### config.mk
export PLATFORM = ihp-sg13g2
export DESIGN_NAME = id_scanner_flat
export DESIGN_NICKNAME = d
export VERILOG_FILES = /design/src/rtl/id_scanner_if.sv /design/src/rtl/id_scanner.sv /design/src/flat_wrapper.sv
export SDC_FILE = /design/constraint.sdc
export NUM_CORES = 1
export LEC_CHECK = 0
export BUFFER_PORTS_ARGS = -buffer_cell sg13g2_buf_2
export CELL_PAD_IN_SITES_DETAIL_PLACEMENT = 0
export CELL_PAD_IN_SITES_GLOBAL_PLACEMENT = 1
export CORE_MARGIN = 22
export CORE_UTILIZATION = 47
export DETAILED_ROUTE_END_ITERATION = 8
export HOLD_SLACK_MARGIN = 0.02
export PLACE_DENSITY_LB_ADDON = 0.1
export RECOVER_POWER = 25
export REMOVE_ABC_BUFFERS = 1
export SLEW_MARGIN = 15
export SYNTH_ARGS = -nofsm -noshare
export SYNTH_HDL_FRONTEND = slang
export SYNTH_SLANG_ARGS = --single-unit
### constraint.sdc
create_clock -name clk -period 2.7 [get_ports clk]
set_clock_uncertainty 0.1 [all_clocks]
set_input_delay 0 -clock clk [delete_from_list [all_inputs] [get_ports clk]]
set_output_delay 0 -clock clk [all_outputs]
set_load 0.05 [all_outputs]
### src/rtl/id_scanner_if.sv
// Character-stream and token-report bundle for id_scanner.
// The master drives characters in; the slave (the scanner) reports tokens.
// LEN_W must equal $clog2(MAX_LEN+1) of the attached scanner.
interface id_scanner_if #(
    parameter int CHAR_W = 8,
    parameter int LEN_W  = 5,
    parameter int CNT_W  = 16
);
    logic [CHAR_W-1:0] char;
    logic              char_valid;
    logic              flush;
    logic              out;
    logic              tok_valid;
    logic [LEN_W-1:0]  tok_len;
    logic              tok_ovf;
    logic [CNT_W-1:0]  tok_count;

    modport master (
        output char, char_valid, flush,
        input  out, tok_valid, tok_len, tok_ovf, tok_count
    );

    modport slave (
        input  char, char_valid, flush,
        output out, tok_valid, tok_len, tok_ovf, tok_count
    );
endinterface

### src/rtl/id_scanner.sv
// Streaming identifier tokenizer.
// Classifies one character per accepted cycle, tracks whether the current
// token is a legal identifier (letter then letters/digits) and, when an
// identifier ends (delimiter or flush), reports its saturated length, an
// overflow flag and a running identifier count.
// Optional feature macro: ID_UNDERSCORE_EN -- when defined, '_' counts as a
// letter; otherwise it is a delimiter.
module id_scanner #(
    parameter int  CHAR_W  = 8,
    parameter int  MAX_LEN = 16,
    parameter int  CNT_W   = 16,
    localparam int LEN_W   = $clog2(MAX_LEN + 1)
) (
    input logic         clk,
    input logic         rst,
    id_scanner_if.slave bus
);

    typedef enum logic [1:0] {
        IDLE  = 2'd0,
        IDENT = 2'd1,
        BAD   = 2'd2
    } state_t;

    typedef enum logic [1:0] {
        CL_DELIM  = 2'd0,
        CL_LETTER = 2'd1,
        CL_DIGIT  = 2'd2
    } cls_t;

    // Any character with bits above bit 6 set falls outside every range
    // below, so it classifies as a delimiter without a separate test.
    function automatic cls_t classify(input logic [CHAR_W-1:0] c);
        cls_t r;
        r = CL_DELIM;
        if ((c >= CHAR_W'(8'h41) && c <= CHAR_W'(8'h5A)) ||
            (c >= CHAR_W'(8'h61) && c <= CHAR_W'(8'h7A)))
            r = CL_LETTER;
        else if (c >= CHAR_W'(8'h30) && c <= CHAR_W'(8'h39))
            r = CL_DIGIT;
`ifdef ID_UNDERSCORE_EN
        if (c == CHAR_W'(8'h5F))
            r = CL_LETTER;
`else
        // '_' stays a delimiter, so "a_b" splits into two identifiers.
`endif
        return r;
    endfunction

    function automatic logic at_max(input logic [LEN_W-1:0] v);
        return (v == LEN_W'(MAX_LEN));
    endfunction

    // Length counter that sticks at MAX_LEN.
    function automatic logic [LEN_W-1:0] sat_inc(input logic [LEN_W-1:0] v);
        return at_max(v) ? v : v + LEN_W'(1);
    endfunction

    state_t           state_p0, state_p1;
    cls_t             cls_p0;
    logic [LEN_W-1:0] len_p0, len_p1;
    logic             ovf_p0, ovf_p1;
    logic             emit_p0;
    logic [LEN_W-1:0] emit_len_p0;
    logic             emit_ovf_p0;

    logic             out_p1;
    logic             tok_valid_p1;
    logic [LEN_W-1:0] tok_len_p1;
    logic             tok_ovf_p1;
    logic [CNT_W-1:0] tok_count_p1;

    // ---- stage p0: classify the character, compute next state and emit ----
    // Next-state / token bookkeeping: the character is applied first, then flush ends the token.
    always_comb begin
        state_d_defaults: begin
            state_p0    = state_p1;
            len_p0      = len_p1;
            ovf_p0      = ovf_p1;
            emit_p0     = 1'b0;
            emit_len_p0 = len_p1;
            emit_ovf_p0 = ovf_p1;
            cls_p0      = classify(bus.char);
        end

        if (bus.char_valid) begin
            case (state_p1)
                IDLE: begin
                    if (cls_p0 == CL_LETTER) begin
                        state_p0 = IDENT;
                        len_p0   = LEN_W'(1);
                        ovf_p0   = 1'b0;
                    end else if (cls_p0 == CL_DIGIT) begin
                        state_p0 = BAD;
                    end
                end
                IDENT: begin
                    if (cls_p0 != CL_DELIM) begin
                        ovf_p0 = ovf_p1 | at_max(len_p1);
                        len_p0 = sat_inc(len_p1);
                    end else begin
                        emit_p0  = 1'b1;
                        state_p0 = IDLE;
                    end
                end
                BAD: begin
                    if (cls_p0 == CL_DELIM)
                        state_p0 = IDLE;
                end
                default: state_p0 = IDLE;
            endcase
        end

        if (bus.flush) begin
            if (state_p0 == IDENT)
                emit_p0 = 1'b1;
            state_p0 = IDLE;
        end

        // The reported length is the token as it stands after this character;
        // a delimiter never advanced it, so it is not counted.
        emit_len_p0 = len_p0;
        emit_ovf_p0 = ovf_p0;
        if (emit_p0) begin
            len_p0 = '0;
            ovf_p0 = 1'b0;
        end
    end

    // ---- stage p1: registered state and token outputs ----
    // FSM state register; reset drops any partial token.
    always_ff @(posedge clk) begin
        if (rst)
            state_p1 <= IDLE;
        else
            state_p1 <= state_p0;
    end

    // Running length/overflow of the current token; only meaningful in IDENT.
    always_ff @(posedge clk) begin
        len_p1 <= len_p0;
        ovf_p1 <= ovf_p0;
    end

    // Token report registers: pulse on emit, hold length/flag otherwise.
    always_ff @(posedge clk) begin
        if (rst) begin
            out_p1       <= 1'b0;
            tok_valid_p1 <= 1'b0;
            tok_len_p1   <= '0;
            tok_ovf_p1   <= 1'b0;
            tok_count_p1 <= '0;
        end else begin
            out_p1       <= (state_p0 == IDENT);
            tok_valid_p1 <= emit_p0;
            if (emit_p0) begin
                tok_len_p1   <= emit_len_p0;
                tok_ovf_p1   <= emit_ovf_p0;
                tok_count_p1 <= tok_count_p1 + CNT_W'(1);
            end
        end
    end

    assign bus.out       = out_p1;
    assign bus.tok_valid = tok_valid_p1;
    assign bus.tok_len   = tok_len_p1;
    assign bus.tok_ovf   = tok_ovf_p1;
    assign bus.tok_count = tok_count_p1;

endmodule

### src/flat_wrapper.sv
// flat-port wrapper written by rule: the top's interface ports become plain ports
module id_scanner_flat 
#(
    parameter int  CHAR_W  = 8,
    parameter int  MAX_LEN = 16,
    parameter int  CNT_W   = 16,
    localparam int LEN_W   = $clog2(MAX_LEN + 1)
)
  (clk, rst, bus_char, bus_char_valid, bus_flush, bus_out, bus_tok_valid, bus_tok_len, bus_tok_ovf, bus_tok_count);
  id_scanner_if #(.CHAR_W(CHAR_W), .LEN_W(($clog2(MAX_LEN + 1))), .CNT_W(CNT_W)) bus_i ();
  input logic clk;
  input logic rst;
  input wire logic [$bits(bus_i.char)-1:0] bus_char;
  input wire logic [$bits(bus_i.char_valid)-1:0] bus_char_valid;
  input wire logic [$bits(bus_i.flush)-1:0] bus_flush;
  output wire logic [$bits(bus_i.out)-1:0] bus_out;
  output wire logic [$bits(bus_i.tok_valid)-1:0] bus_tok_valid;
  output wire logic [$bits(bus_i.tok_len)-1:0] bus_tok_len;
  output wire logic [$bits(bus_i.tok_ovf)-1:0] bus_tok_ovf;
  output wire logic [$bits(bus_i.tok_count)-1:0] bus_tok_count;
  assign bus_i.char = bus_char;
  assign bus_i.char_valid = bus_char_valid;
  assign bus_i.flush = bus_flush;
  assign bus_out = bus_i.out;
  assign bus_tok_valid = bus_i.tok_valid;
  assign bus_tok_len = bus_i.tok_len;
  assign bus_tok_ovf = bus_i.tok_ovf;
  assign bus_tok_count = bus_i.tok_count;
  id_scanner #(.CHAR_W(CHAR_W), .MAX_LEN(MAX_LEN), .CNT_W(CNT_W)) u_core (.clk(clk), .rst(rst), .bus(bus_i));
endmodule
After elaboration in Yosys (flattened, before gate mapping)
Index checks and enable logic that the tools add are counted.
- flip-flop bits (word level): 32
- input port bits: 12
- output and inout port bits: 24
- logic and storage cells: 54
- add/subtract/negate cells: 2
- magnitude comparators: 6
- equality and inequality tests: 7
- mux-type cells: 23
- bitwise gates (word level): 1
- reduce and logical (&&, ||, !) cells: 7
- operators with widths (operator ; count):
    5-bit 2-to-1 mux ; 4
    16-bit by 1-bit adder with 16-bit output (second input constant) ; 1
    8-bit by 7-bit greater-or-equal comparator with 1-bit output (second input constant) ; 2
    8-bit by 7-bit <= comparator with 1-bit output (second input constant) ; 2
    2-bit 2-to-1 mux ; 8
    5-bit case mux with 2 select lines ; 1
    2-bit by 1-bit == test with 1-bit output (second input constant) ; 4
    8-bit by 6-bit greater-or-equal comparator with 1-bit output (second input constant) ; 1
    8-bit by 6-bit <= comparator with 1-bit output (second input constant) ; 1
    1-bit 2-to-1 mux ; 8
    2-bit case mux with 3 select lines ; 1
    5-bit by 1-bit adder with 5-bit output (second input constant) ; 1
    5-bit == test (second input constant) ; 1
    2-bit == test (second input constant) ; 2
    2-bit zero test ; 2
    1-bit logical AND ; 3
    1-bit case mux with 2 select lines ; 1
    2-bit nonzero test ; 1
    1-bit logical OR ; 1
    1-bit OR ; 1

Longest topological paths before layout
Gate-level depths: netlist of run 1.
- depth in word-level cells: 12
- depth in mapped cells: 9

Worst setup path before layout of run 1
No wires, ideal clock.
- path kind: reg-to-reg
- start point: reg u_core.tok_count_p1[1], in the netlist u_core.bus.tok_count[1]
- end point: reg u_core.tok_count_p1[14], in the netlist u_core.bus.tok_count[14]
- arrival time: 1.236 ns
- data required time: 2.474 ns
- slack: 1.238 ns
- cell stages (with the launch flop): 7
- buffers on the path: 0
- cell sequence: dfrbpq_1 > nand4_1 > nor2_1 > and4_1 > nand4_1 > or3_1 > a21oi_1
- word-level cells in the longest chain between the ends: 1
- RTL lines (what ; line ; text):
    from (decl) ; id_scanner.sv:71 ; logic [CNT_W-1:0] tok_count_p1;
    from (signal assigned) ; id_scanner.sv:159 ; tok_count_p1 <= tok_count_p1 + CNT_W'(1);
    16-bit by 1-bit adder with 16-bit output ; id_scanner.sv:159 ;
Every way passes these cells.
A chain may end at the register's enable or synchronous reset.

Worst setup path in the final report of run 1
- start point: reg u_core.state_p1[0]
- end point: reg u_core.tok_count_p1[2], in the netlist u_core.bus.tok_count[2]
- word-level cells in the longest chain between the ends: 7
- RTL lines (what ; line ; text):
    from (decl) ; id_scanner.sv:59 ; state_t state_p0, state_p1;
    from (signal assigned) ; id_scanner.sv:136 ; state_p1 <= state_p0;
    2-bit 2-to-1 mux ; id_scanner.sv:93 ; end else if (cls_p0 == CL_DIGIT) begin
    2-bit 2-to-1 mux ; id_scanner.sv:89 ; if (cls_p0 == CL_LETTER) begin
    2-bit case mux with 3 select lines ; id_scanner.sv:87 ; case (state_p1)
    2-bit 2-to-1 mux ; id_scanner.sv:86 ; if (bus.char_valid) begin
    2-bit by 1-bit == test with 1-bit output ; id_scanner.sv:115 ; if (state_p0 == IDENT)
    1-bit 2-to-1 mux ; id_scanner.sv:115 ;
    1-bit 2-to-1 mux * ; id_scanner.sv:114 ; if (bus.flush) begin
Mark *: on every way between the ends. The rest lies on a longest branch, timed or not.

==> results.py, run 1 <==
metrics = {
    "clock_network": {
        "cts_tree": "built",
        "path_clk_slew_ps": 30,
        "cts_buffers": 9,
        "cts_max_level": 3,
        "cts_setup_buffers": 0,
        "clk_latency_ps": 220,
        "cts_resized": 0,
        "cts.sinks": 32,
        "cts_buffer_depth": 2,
        "hold_buffers": 4,
        "clockRootBuffer": "buf_4",
    },
    "cells_and_area": {
        "final_cell_mix": "dfrbpq_1 (32), tiehi (32), buf_1 (25)",
        "antenna_cells": 0,
        "multi_input_area_mm2": 0.00153,
        "areaGrowthSynthToFinish_pct": 20.4,
        "final_util": 0.598,
        "drive_gt1_frac": 0.110,
        "nets": 305,
        "seq_area_mm2": 0.00157,
        "fillCellCount": 371,
    },
    "timing": {
        "slew_violations": 0,
        "finalCritPeriodShare": 0.646,
        "grt_setup_unrepaired": "no",
        "tightest_slew_ps": 374,
        "fmax_mhz": 573,
        "fin_crit_ps": 1740,
        "tns_ps": 0,
        "max_slew_margin": 0.851,
        "setup_viol": 0,
        "finalHoldViolCount": 0,
        "drv_fanout": 0,
    },
    "global_route": {
        "grt_pass1_wl_mm": 9.53,
        "antenna_found_initial": 0,
        "track_usage": 0.0522,
        "grt_pass1_vias": 1668,
        "grt_overflow_total": 0,
        "grt_max_degree": 9,
    },
    "worst_setup_path": {
        "crit_path_end_kind": "flip-flop",
        "path_class": "reg2reg",
        "ff2ff_path_depth": 7,
        "path_cells": "inv_1 -> nor4_1 -> o21ai_1 -> buf_1 -> buf_1 -> or3_1 -> a21oi_1",
        "worstPathMaxFanout": 8,
        "worstSetupEndpoint": "u_core.bus.tok_count[2]",
        "path_common_cell": "buf_1",
        "cp.arrival_ps": 1730,
        "r2r_slack_ps": 960,
        "critPathRequiredTime_ps": 2690,
        "timing.rr.start": "u_core.state_p1[0]",
        "startpoint": "u_core.state_p1[0]",
        "reg2reg_to": "u_core.bus.tok_count[2]",
        "cp_num_buf_inv": 3,
        "critPathTopFamily": "buffers and inverters",
        "cp_num_cells": 7,
        "slowest_delay_ps": 290,
        "crit_slowest_cell": "nor4_1",
        "cp-start-kind": "flip-flop",
    },
    "pwr": {
        "vdd_drop_max_uv": 3250,
        "p_per_area_mw_per_mm2": 251,
        "p_leak_nw": 181,
    },
    "route": {
        "wirelength_mm": 5.72,
        "drt_first_iter_violations": 61,
        "viasPerCell": 5.63,
        "antenna_left": 0,
        "dr_total_vias": 1639,
        "dr.pass1.iters": 4,
        "route.detailed.drc": 0,
        "drt-wirelength-per-cell_um": 19.6,
    },
    "synth": {
        "syn_area_mm2": 0.00329,
        "ys_seq_elements": 32,
        "netlist-cell-type-count": 30,
        "synth_flop_cell": "dfrbpq_1",
        "postSynthAreaPerCell_um2": 15.5,
        "synth_warnings": 1,
        "syn_inst": 212,
        "ys_seq_area_frac": 0.476,
    },
    "status": {
        "status": "complete, no violations",
    },
    "flow_run": {
        "drv_cap": 0,
    },
    "worst_hold_path": {
        "hp-class": "in2reg",
    },
    "die": {
        "io_pins": 36,
        "core_area_mm2": 0.00663,
        "die_x_um": 128,
        "die_area_mm2": 0.0163,
        "nWellTaps": 0,
        "initial_core_util": 0.497,
        "die_h_um": 128,
        "placementRows": 21,
    },
    "place": {
        "io_buffers": 35,
        "gp_congestion": 0.479,
        "dp_hpwl_mm": 4.41,
    },
}
[per-layer routing]
layer,vias to the layer above,track usage,wire [um]
Metal1,910,-,-
Metal2,709,0.132,3080
Metal3,20,0.0830,2540
Metal4,0,0,97
Metal5,-,0,0
[logic make-up after synthesis]
| logic type | after synthesis | synth area share |
|---|---|---|
| compound gates | 59 | 0.177 |
| other cells | 1 | 0.00220 |
| flops | 32 | 0.476 |
| xor+xnor | 1 | 0.00441 |
| simple gates | 96 | 0.284 |
| buf+inv | 23 | 0.0567 |
[through the flow]
| step | cell area (um2) | hold WS [ps] | total power [mW] | worst slack, ps | std cells |
|---|---|---|---|---|---|
| after global placement | 3800 | 52.7 | 0.775 | 925 | 278 |
| after floorplan | 3400 | -47.3 | 0.745 | 515 | 232 |
| after detailed placement | 3800 | 51.7 | 0.775 | 900 | 278 |
| after global routing | 3970 | 179 | 1.04 | 764 | 291 |
| after CTS | 3990 | 138 | 1.01 | 948 | 291 |
| final | 3970 | 152 | 0.996 | 956 | 291 |
[worst register-to-register path: cells and delay by family, from the launching register on]
| family | cells | stage delay [ps] |
|---|---|---|
| AOI/OAI and AO/OA | 2 | 330 |
| and+or+nand+nor | 2 | 440 |
| DFF | 1 | 260 |
| buffers and inverters | 3 | 480 |
[report_power, final]
part           internal [mW]  switching [mW]  total, mW
combinational         0.0330          0.0507     0.0837
clock                  0.121           0.103      0.225
sequential             0.669          0.0186      0.687
total                  0.823           0.172      0.996
[cell type report]
| cell class | instances | area share |
|---|---|---|
| Inverter | 12 | 0.0165 |
| Tie cell | 32 | 0.0586 |
| Sequential cell | 32 | 0.395 |
| Timing Repair Buffer | 50 | 0.110 |
| Multi-Input combinational cell | 156 | 0.387 |
| Clock buffer | 9 | 0.0329 |
[cell usage after synthesis, types with 2 or more instances]
| cell | number | area (um2) |
|---|---|---|
| dfrbpq_1 | 32 | 1570 |
| a21oi_1 | 23 | 209 |
| o21ai_1 | 23 | 209 |
| nor2_1 | 15 | 109 |
| or3_1 | 13 | 165 |
| inv_1 | 12 | 65.3 |
| nand2_1 | 12 | 87.1 |
| nand4_1 | 8 | 87.1 |
| nor3_1 | 8 | 72.6 |
| and2_1 | 7 | 63.5 |
| nand3_1 | 7 | 63.5 |
| or2_1 | 7 | 63.5 |
| buf_1 | 5 | 36.3 |
| nand2b_1 | 5 | 45.4 |
| a21o_1 | 4 | 50.8 |
| a221oi_1 | 4 | 58.1 |
| a22oi_1 | 4 | 43.4 |
| nor4_1 | 4 | 43.5 |
| buf_4 | 3 | 43.5 |
| and3_1 | 2 | 25.4 |
| and4_1 | 2 | 29.0 |
| buf_2 | 2 | 18.1 |
| nand3b_1 | 2 | 25.4 |
| nor2b_1 | 2 | 18.1 |
[how the worst min path moves through the flow]
stage | startpoint | to | cells past startpoint
after global placement | bus_flush | u_core.state_p1[0] | 2
after detailed placement | bus_flush | u_core.state_p1[0] | 2
after global routing | bus_char[5] | u_core.state_p1[1] | 5
final | bus_char[5] | u_core.state_p1[1] | 5
after CTS | bus_char[5] | u_core.state_p1[1] | 5
after floorplan | rst | u_core.bus.tok_count[10] | 1
[registers in the layout, summed over array words and instances, names as in the netlist]
| signal | flops |
|---|---|
| u_core.bus.out | 1 |
| u_core.bus.tok_count | 16 |
| u_core.bus.tok_len | 5 |
| u_core.bus.tok_ovf | 1 |
| u_core.bus.tok_valid | 1 |
| u_core.len_p1 | 5 |
| u_core.ovf_p1 | 1 |
| u_core.state_p1 | 2 |
Power figures use the tool's default switching activity.
==> run 2, diff against run 1 <==
Settings changed: CORE_UTILIZATION 47 to 44.
Clock period 2.7 ns to 1.8 ns, I/O delays scaled along.
==> run 2 against run 1 <==
Sequential share of layout area fell by 0.29 points. Global-route usage fell by 0.22 points. Critical path depth rose by 2. Critical endpoint is now u_core.bus.tok_count[1]. Largest power group unchanged.
==> results.py, run 2 (same netlist as run 1, synthesis figures left out) <==
metrics = {
    "cells_and_area": {
        "final_cell_mix": "dfrbpq_1 (32), tiehi (32), buf_1 (29)",
        "antenna_cells": 0,
        "largest_reg_flops": 16,
        "areaGrowthSynthToFinish_pct": 21.3,
        "stdcell_count": 295,
        "drive_gt1_frac": 0.108,
        "nets": 309,
        "finalInstanceArea_mm2": 0.00400,
    },
    "route": {
        "route.detailed.drc": 0,
        "drt-wirelength-per-cell_um": 19.9,
        "antenna_left": 0,
        "drt_first_iter_violations": 72,
        "wirelength_mm": 5.87,
        "viasPerCell": 5.53,
        "dr.pass1.iters": 4,
        "dr_total_vias": 1631,
    },
    "place": {
        "dpl_cell_area_mm2": 0.00382,
        "dp_cells": 282,
        "dp_hpwl_mm": 4.58,
        "io_buffers": 35,
        "gp_congestion": 0.490,
    },
    "pwr": {
        "vdd_drop_max_uv": 2870,
        "p_sw_frac": 0.173,
        "combPwrFrac": 0.085,
        "p_sw_uw": 259,
        "seq_power_share": 0.689,
        "p_per_area_mw_per_mm2": 374,
        "p_leak_nw": 213,
        "power_mw": 1.50,
        "p_int_mw": 1.24,
        "clock_power_share": 0.226,
    },
    "timing": {
        "setup_viol": 0,
        "max_slew_margin": 0.852,
        "fmax_mhz": 665,
        "finalHoldViolCount": 0,
        "slew_violations": 0,
        "finalCritPeriodShare": 0.836,
        "grt_setup_unrepaired": "no",
        "tightest_slew_ps": 370,
        "fin_crit_ps": 1500,
        "drv_fanout": 0,
    },
    "clock_network": {
        "cts_max_level": 3,
        "cts_buffer_depth": 2,
        "clk_latency_ps": 220,
        "cts.sinks": 32,
        "cts_resized": 0,
        "cts_buffers": 9,
        "path_clk_slew_ps": 30,
        "cts_tree": "built",
        "clockRootBuffer": "buf_4",
        "cts_setup_buffers": 0,
        "hold_buffers": 4,
    },
    "die": {
        "placementRows": 22,
        "io_pins": 36,
        "nWellTaps": 0,
        "die_x_um": 131,
        "initial_core_util": 0.459,
        "die_area_mm2": 0.0170,
        "core_area_mm2": 0.00719,
        "die_h_um": 131,
    },
    "global_route": {
        "antenna_found_initial": 0,
        "grt_pass1_vias": 1661,
        "grt_overflow_total": 0,
        "track_usage": 0.0500,
        "grt_pass1_wl_mm": 9.75,
        "grt_max_degree": 9,
    },
    "worst_setup_path": {
        "slowest_delay_ps": 340,
        "worstPathMaxFanout": 8,
        "critPathRequiredTime_ps": 1790,
        "path_class": "in2reg",
        "cp.arrival_ps": 1490,
        "path_common_cell": "buf_1",
        "cp-start-kind": "input port",
        "crit_slowest_cell": "dlygate4sd3_1",
        "crit_path_end_kind": "flip-flop",
        "path_cells": "dlygate4sd3_1 -> buf_2 -> inv_1 -> nor4_1 -> o21ai_1 -> buf_1 -> buf_1 -> or3_1 -> a21oi_1",
    },
    "worst_hold_path": {
        "hp-class": "in2reg",
    },
    "status": {
        "status": "complete, no violations",
    },
    "flow_run": {
        "drv_cap": 0,
    },
}
==> run 2: stage by stage <==
stage	TNS, ps	utilization	setup slack, ps	hold slack (ps)
floorplan	-7210	-	-385	-47.3
global placement	0	0.532	259	61.4
detailed placement	0	0.532	185	61.2
CTS	0	0.560	292	47.1
global route	0	0.556	146	52.2
finish	0	0.556	296	57.3
==> run 2: layer usage <==
metal | GRT usage | routed length, um | part of all wire
Metal2 | 0.132 | 3390 | 0.58
Metal3 | 0.0752 | 2440 | 0.42
Metal4 | 0 | 40 | 0.0068
Metal5 | 0 | 0 | 0
==> run 2: cell type report <==
class                      instances  area [um2]
sequential                        32        1570
fill                             419        3190
inverter                          12        65.3
clock buffer                       9         131
multi-input combinational        156        1530
timing repair buffer              54         466
tie                               32         232
==> run 2: worst paths after layout <==
kind / slack (ps) / startpoint / end / cells after the start
max: 300 / bus_char_valid / u_core.bus.tok_count[1] / 9
min reg2reg: 200 / u_core.bus.tok_len[2] / u_core.bus.tok_len[2] / 2
max reg2reg: 310 / u_core.bus.tok_count[1] / u_core.bus.tok_count[15] / 6
min: 60 / bus_char[6] / u_core.bus.out / 5
==> run 2: worst max-delay path: cells and delay by family <==
kind / cells / cell delay [ps]
AO/OA/AOI/OAI: 2 / 210
buffers and inverters: 5 / 840
AND/OR/NAND/NOR: 2 / 430
==> run 2: power groups by stage <==
stage	Clock, mW	Combinational, mW	Sequential [mW]
4_1_cts	0.353	0.128	1.03
2_1_floorplan	0	0.0710	1.05
5_1_grt	0.380	0.142	1.03
3_5_place_dp	0	0.123	1.04
3_3_place_gp	0	0.123	1.04
6_report	0.338	0.127	1.03
==> run 3, diff against run 2 <==
Settings changed: CORE_UTILIZATION 44 to 40.
Clock period 1.8 ns to 1.3 ns, I/O delays scaled along.
==> run 3 against run 2 <==
Die area increased by 6.6%. Core utilization increased by 0.29 points. Register-to-register slack got worse by 280 ps. Power increased by 42%. Hold slack improved by 53 ps. Critical path type is now reg2reg. Critical endpoint is now u_core.bus.tok_count[14]. Final area increased by 9.8%.
==> results.py, run 3 (same netlist as run 1, synthesis figures left out) <==
metrics = {
    "worst_setup_path": {
        "critPathRequiredTime_ps": 1290,
        "cp-start-kind": "flip-flop",
        "worstPathMaxFanout": 3,
        "path_class": "reg2reg",
        "cp.arrival_ps": 1260,
        "ff2ff_path_depth": 6,
        "crit_path_end_kind": "flip-flop",
    },
    "route": {
        "wirelength_mm": 6.35,
        "dr.pass1.iters": 4,
        "dr_total_vias": 1776,
        "drt-wirelength-per-cell_um": 19.2,
        "drt_first_iter_violations": 94,
        "viasPerCell": 5.37,
        "route.detailed.drc": 0,
        "dr_wl_metal4_um": 53,
        "wl_metal2_mm": 3.35,
        "top_layer": "Metal4",
        "antenna_left": 0,
        "wl_metal3_mm": 2.94,
    },
    "clock_network": {
        "clockRootBuffer": "buf_4",
        "cts_max_level": 3,
        "cts_buffer_depth": 2,
        "cts_tree": "built",
        "cts.sinks": 32,
        "cts_buffers": 9,
        "clk_latency_ps": 220,
        "path_clk_slew_ps": 40,
    },
    "status": {
        "status": "complete, no violations",
    },
    "global_route": {
        "antenna_found_initial": 0,
        "grt_max_degree": 9,
        "grt_pass1_vias": 1770,
        "grt_overflow_total": 0,
        "grt_pass1_wl_mm": 10.2,
        "track_usage": 0.0504,
    },
    "pwr": {
        "seq_power_share": 0.671,
        "p_per_area_mw_per_mm2": 484,
        "p_sw_uw": 388,
        "p_sw_frac": 0.183,
        "clock_power_share": 0.228,
        "power_mw": 2.12,
        "p_leak_nw": 234,
        "vdd_drop_max_uv": 6170,
        "combPwrFrac": 0.100,
        "p_int_mw": 1.73,
    },
    "cells_and_area": {
        "finalInstanceArea_mm2": 0.00439,
        "final_util": 0.559,
        "drive_gt1_frac": 0.157,
        "nets": 345,
        "largest_reg_flops": 16,
        "areaGrowthSynthToFinish_pct": 33.1,
        "layout_commonest_cell": "buf_1",
        "final_cell_mix": "buf_1 (52), tiehi (32), dfrbpq_1 (31)",
        "antenna_cells": 0,
        "fillCellCount": 457,
    },
    "timing": {
        "fin_crit_ps": 1270,
        "fmax_mhz": 787,
        "tightest_slew_ps": 263,
        "drv_fanout": 0,
        "worst_hold_slack_ps": 110,
        "slew_violations": 0,
        "max_slew_margin": 0.895,
        "setup_viol": 0,
        "finalHoldViolCount": 0,
        "finalCritPeriodShare": 0.977,
        "grt_setup_unrepaired": "yes",
    },
    "place": {
        "io_buffers": 35,
        "gp_congestion": 0.484,
        "dp_hpwl_mm": 4.89,
        "dpl_cell_area_mm2": 0.00410,
    },
    "worst_hold_path": {
        "hp-class": "in2reg",
        "min_path_cells": 5,
    },
    "die": {
        "nWellTaps": 0,
        "io_pins": 36,
        "die_h_um": 135,
        "placementRows": 23,
        "die_x_um": 135,
        "die_area_mm2": 0.0182,
        "initial_core_util": 0.420,
        "core_area_mm2": 0.00785,
    },
    "flow_run": {
        "drv_cap": 0,
    },
}
run 3: layout make-up:
cell class                 instances  area, um2  share of cell area
multi-input combinational        156       1580               0.360
sequential                        32       1570               0.358
timing repair buffer              90        811               0.185
tie                               32        232              0.0530
clock buffer                       9        131              0.0298
inverter                          12       65.3              0.0149
run 3: per-stage QoR:
stage                     setup WS, ps  std cells  setup TNS [ps]
after global routing             -67.6        331            -174
after detailed placement         -96.7        314           -1230
after global placement           -62.0        314            -607
after floorplan                   -885        232          -18720
final                             29.4        331               0
after CTS                         3.92        328               0
run 3: per-layer routing:
layer,global-route usage,vias up
Metal4,0,0
Metal5,0,-
Metal2,0.123,768
Metal1,-,992
Metal3,0.0833,16
run 3: worst max-delay path, stage by stage (launching register included):
cell      delay [ps]
dfrbpq_1         190
nand4_1          190
nor2_2           120
and4_1           170
nand4_1          140
or3_1            170
a21oi_1           70
run 3: final timing paths:
kind | slack (ps) | end | start
worst max-delay path | 30 | u_core.bus.tok_count[14] | u_core.bus.tok_count[3]
worst min-delay path | 110 | u_core.state_p1[1] | bus_char[5]
worst max register to register | 30 | u_core.bus.tok_count[14] | u_core.bus.tok_count[3]
worst min register to register | 200 | u_core.bus.tok_len[1] | u_core.bus.tok_len[1]
run 3: power by group through the flow:
stage / registers (mW) / clock network (mW) / logic (mW)
floorplan: 1.45 / 0 / 0.0983
global placement: 1.44 / 0 / 0.199
detailed placement: 1.44 / 0 / 0.200
CTS: 1.42 / 0.507 / 0.208
global route: 1.43 / 0.538 / 0.239
finish: 1.42 / 0.485 / 0.213
run 3: repair_timing:
item                                   in CTS  in global routing
gates cloned                                0                  0
gates resized for setup                     1                 11
pin swaps                                   4                 12
setup endpoints to repair                   4                 20
endpoints found under the hold margin       9                  0
setup buffers                               1                  4
hold buffers                                4                  0
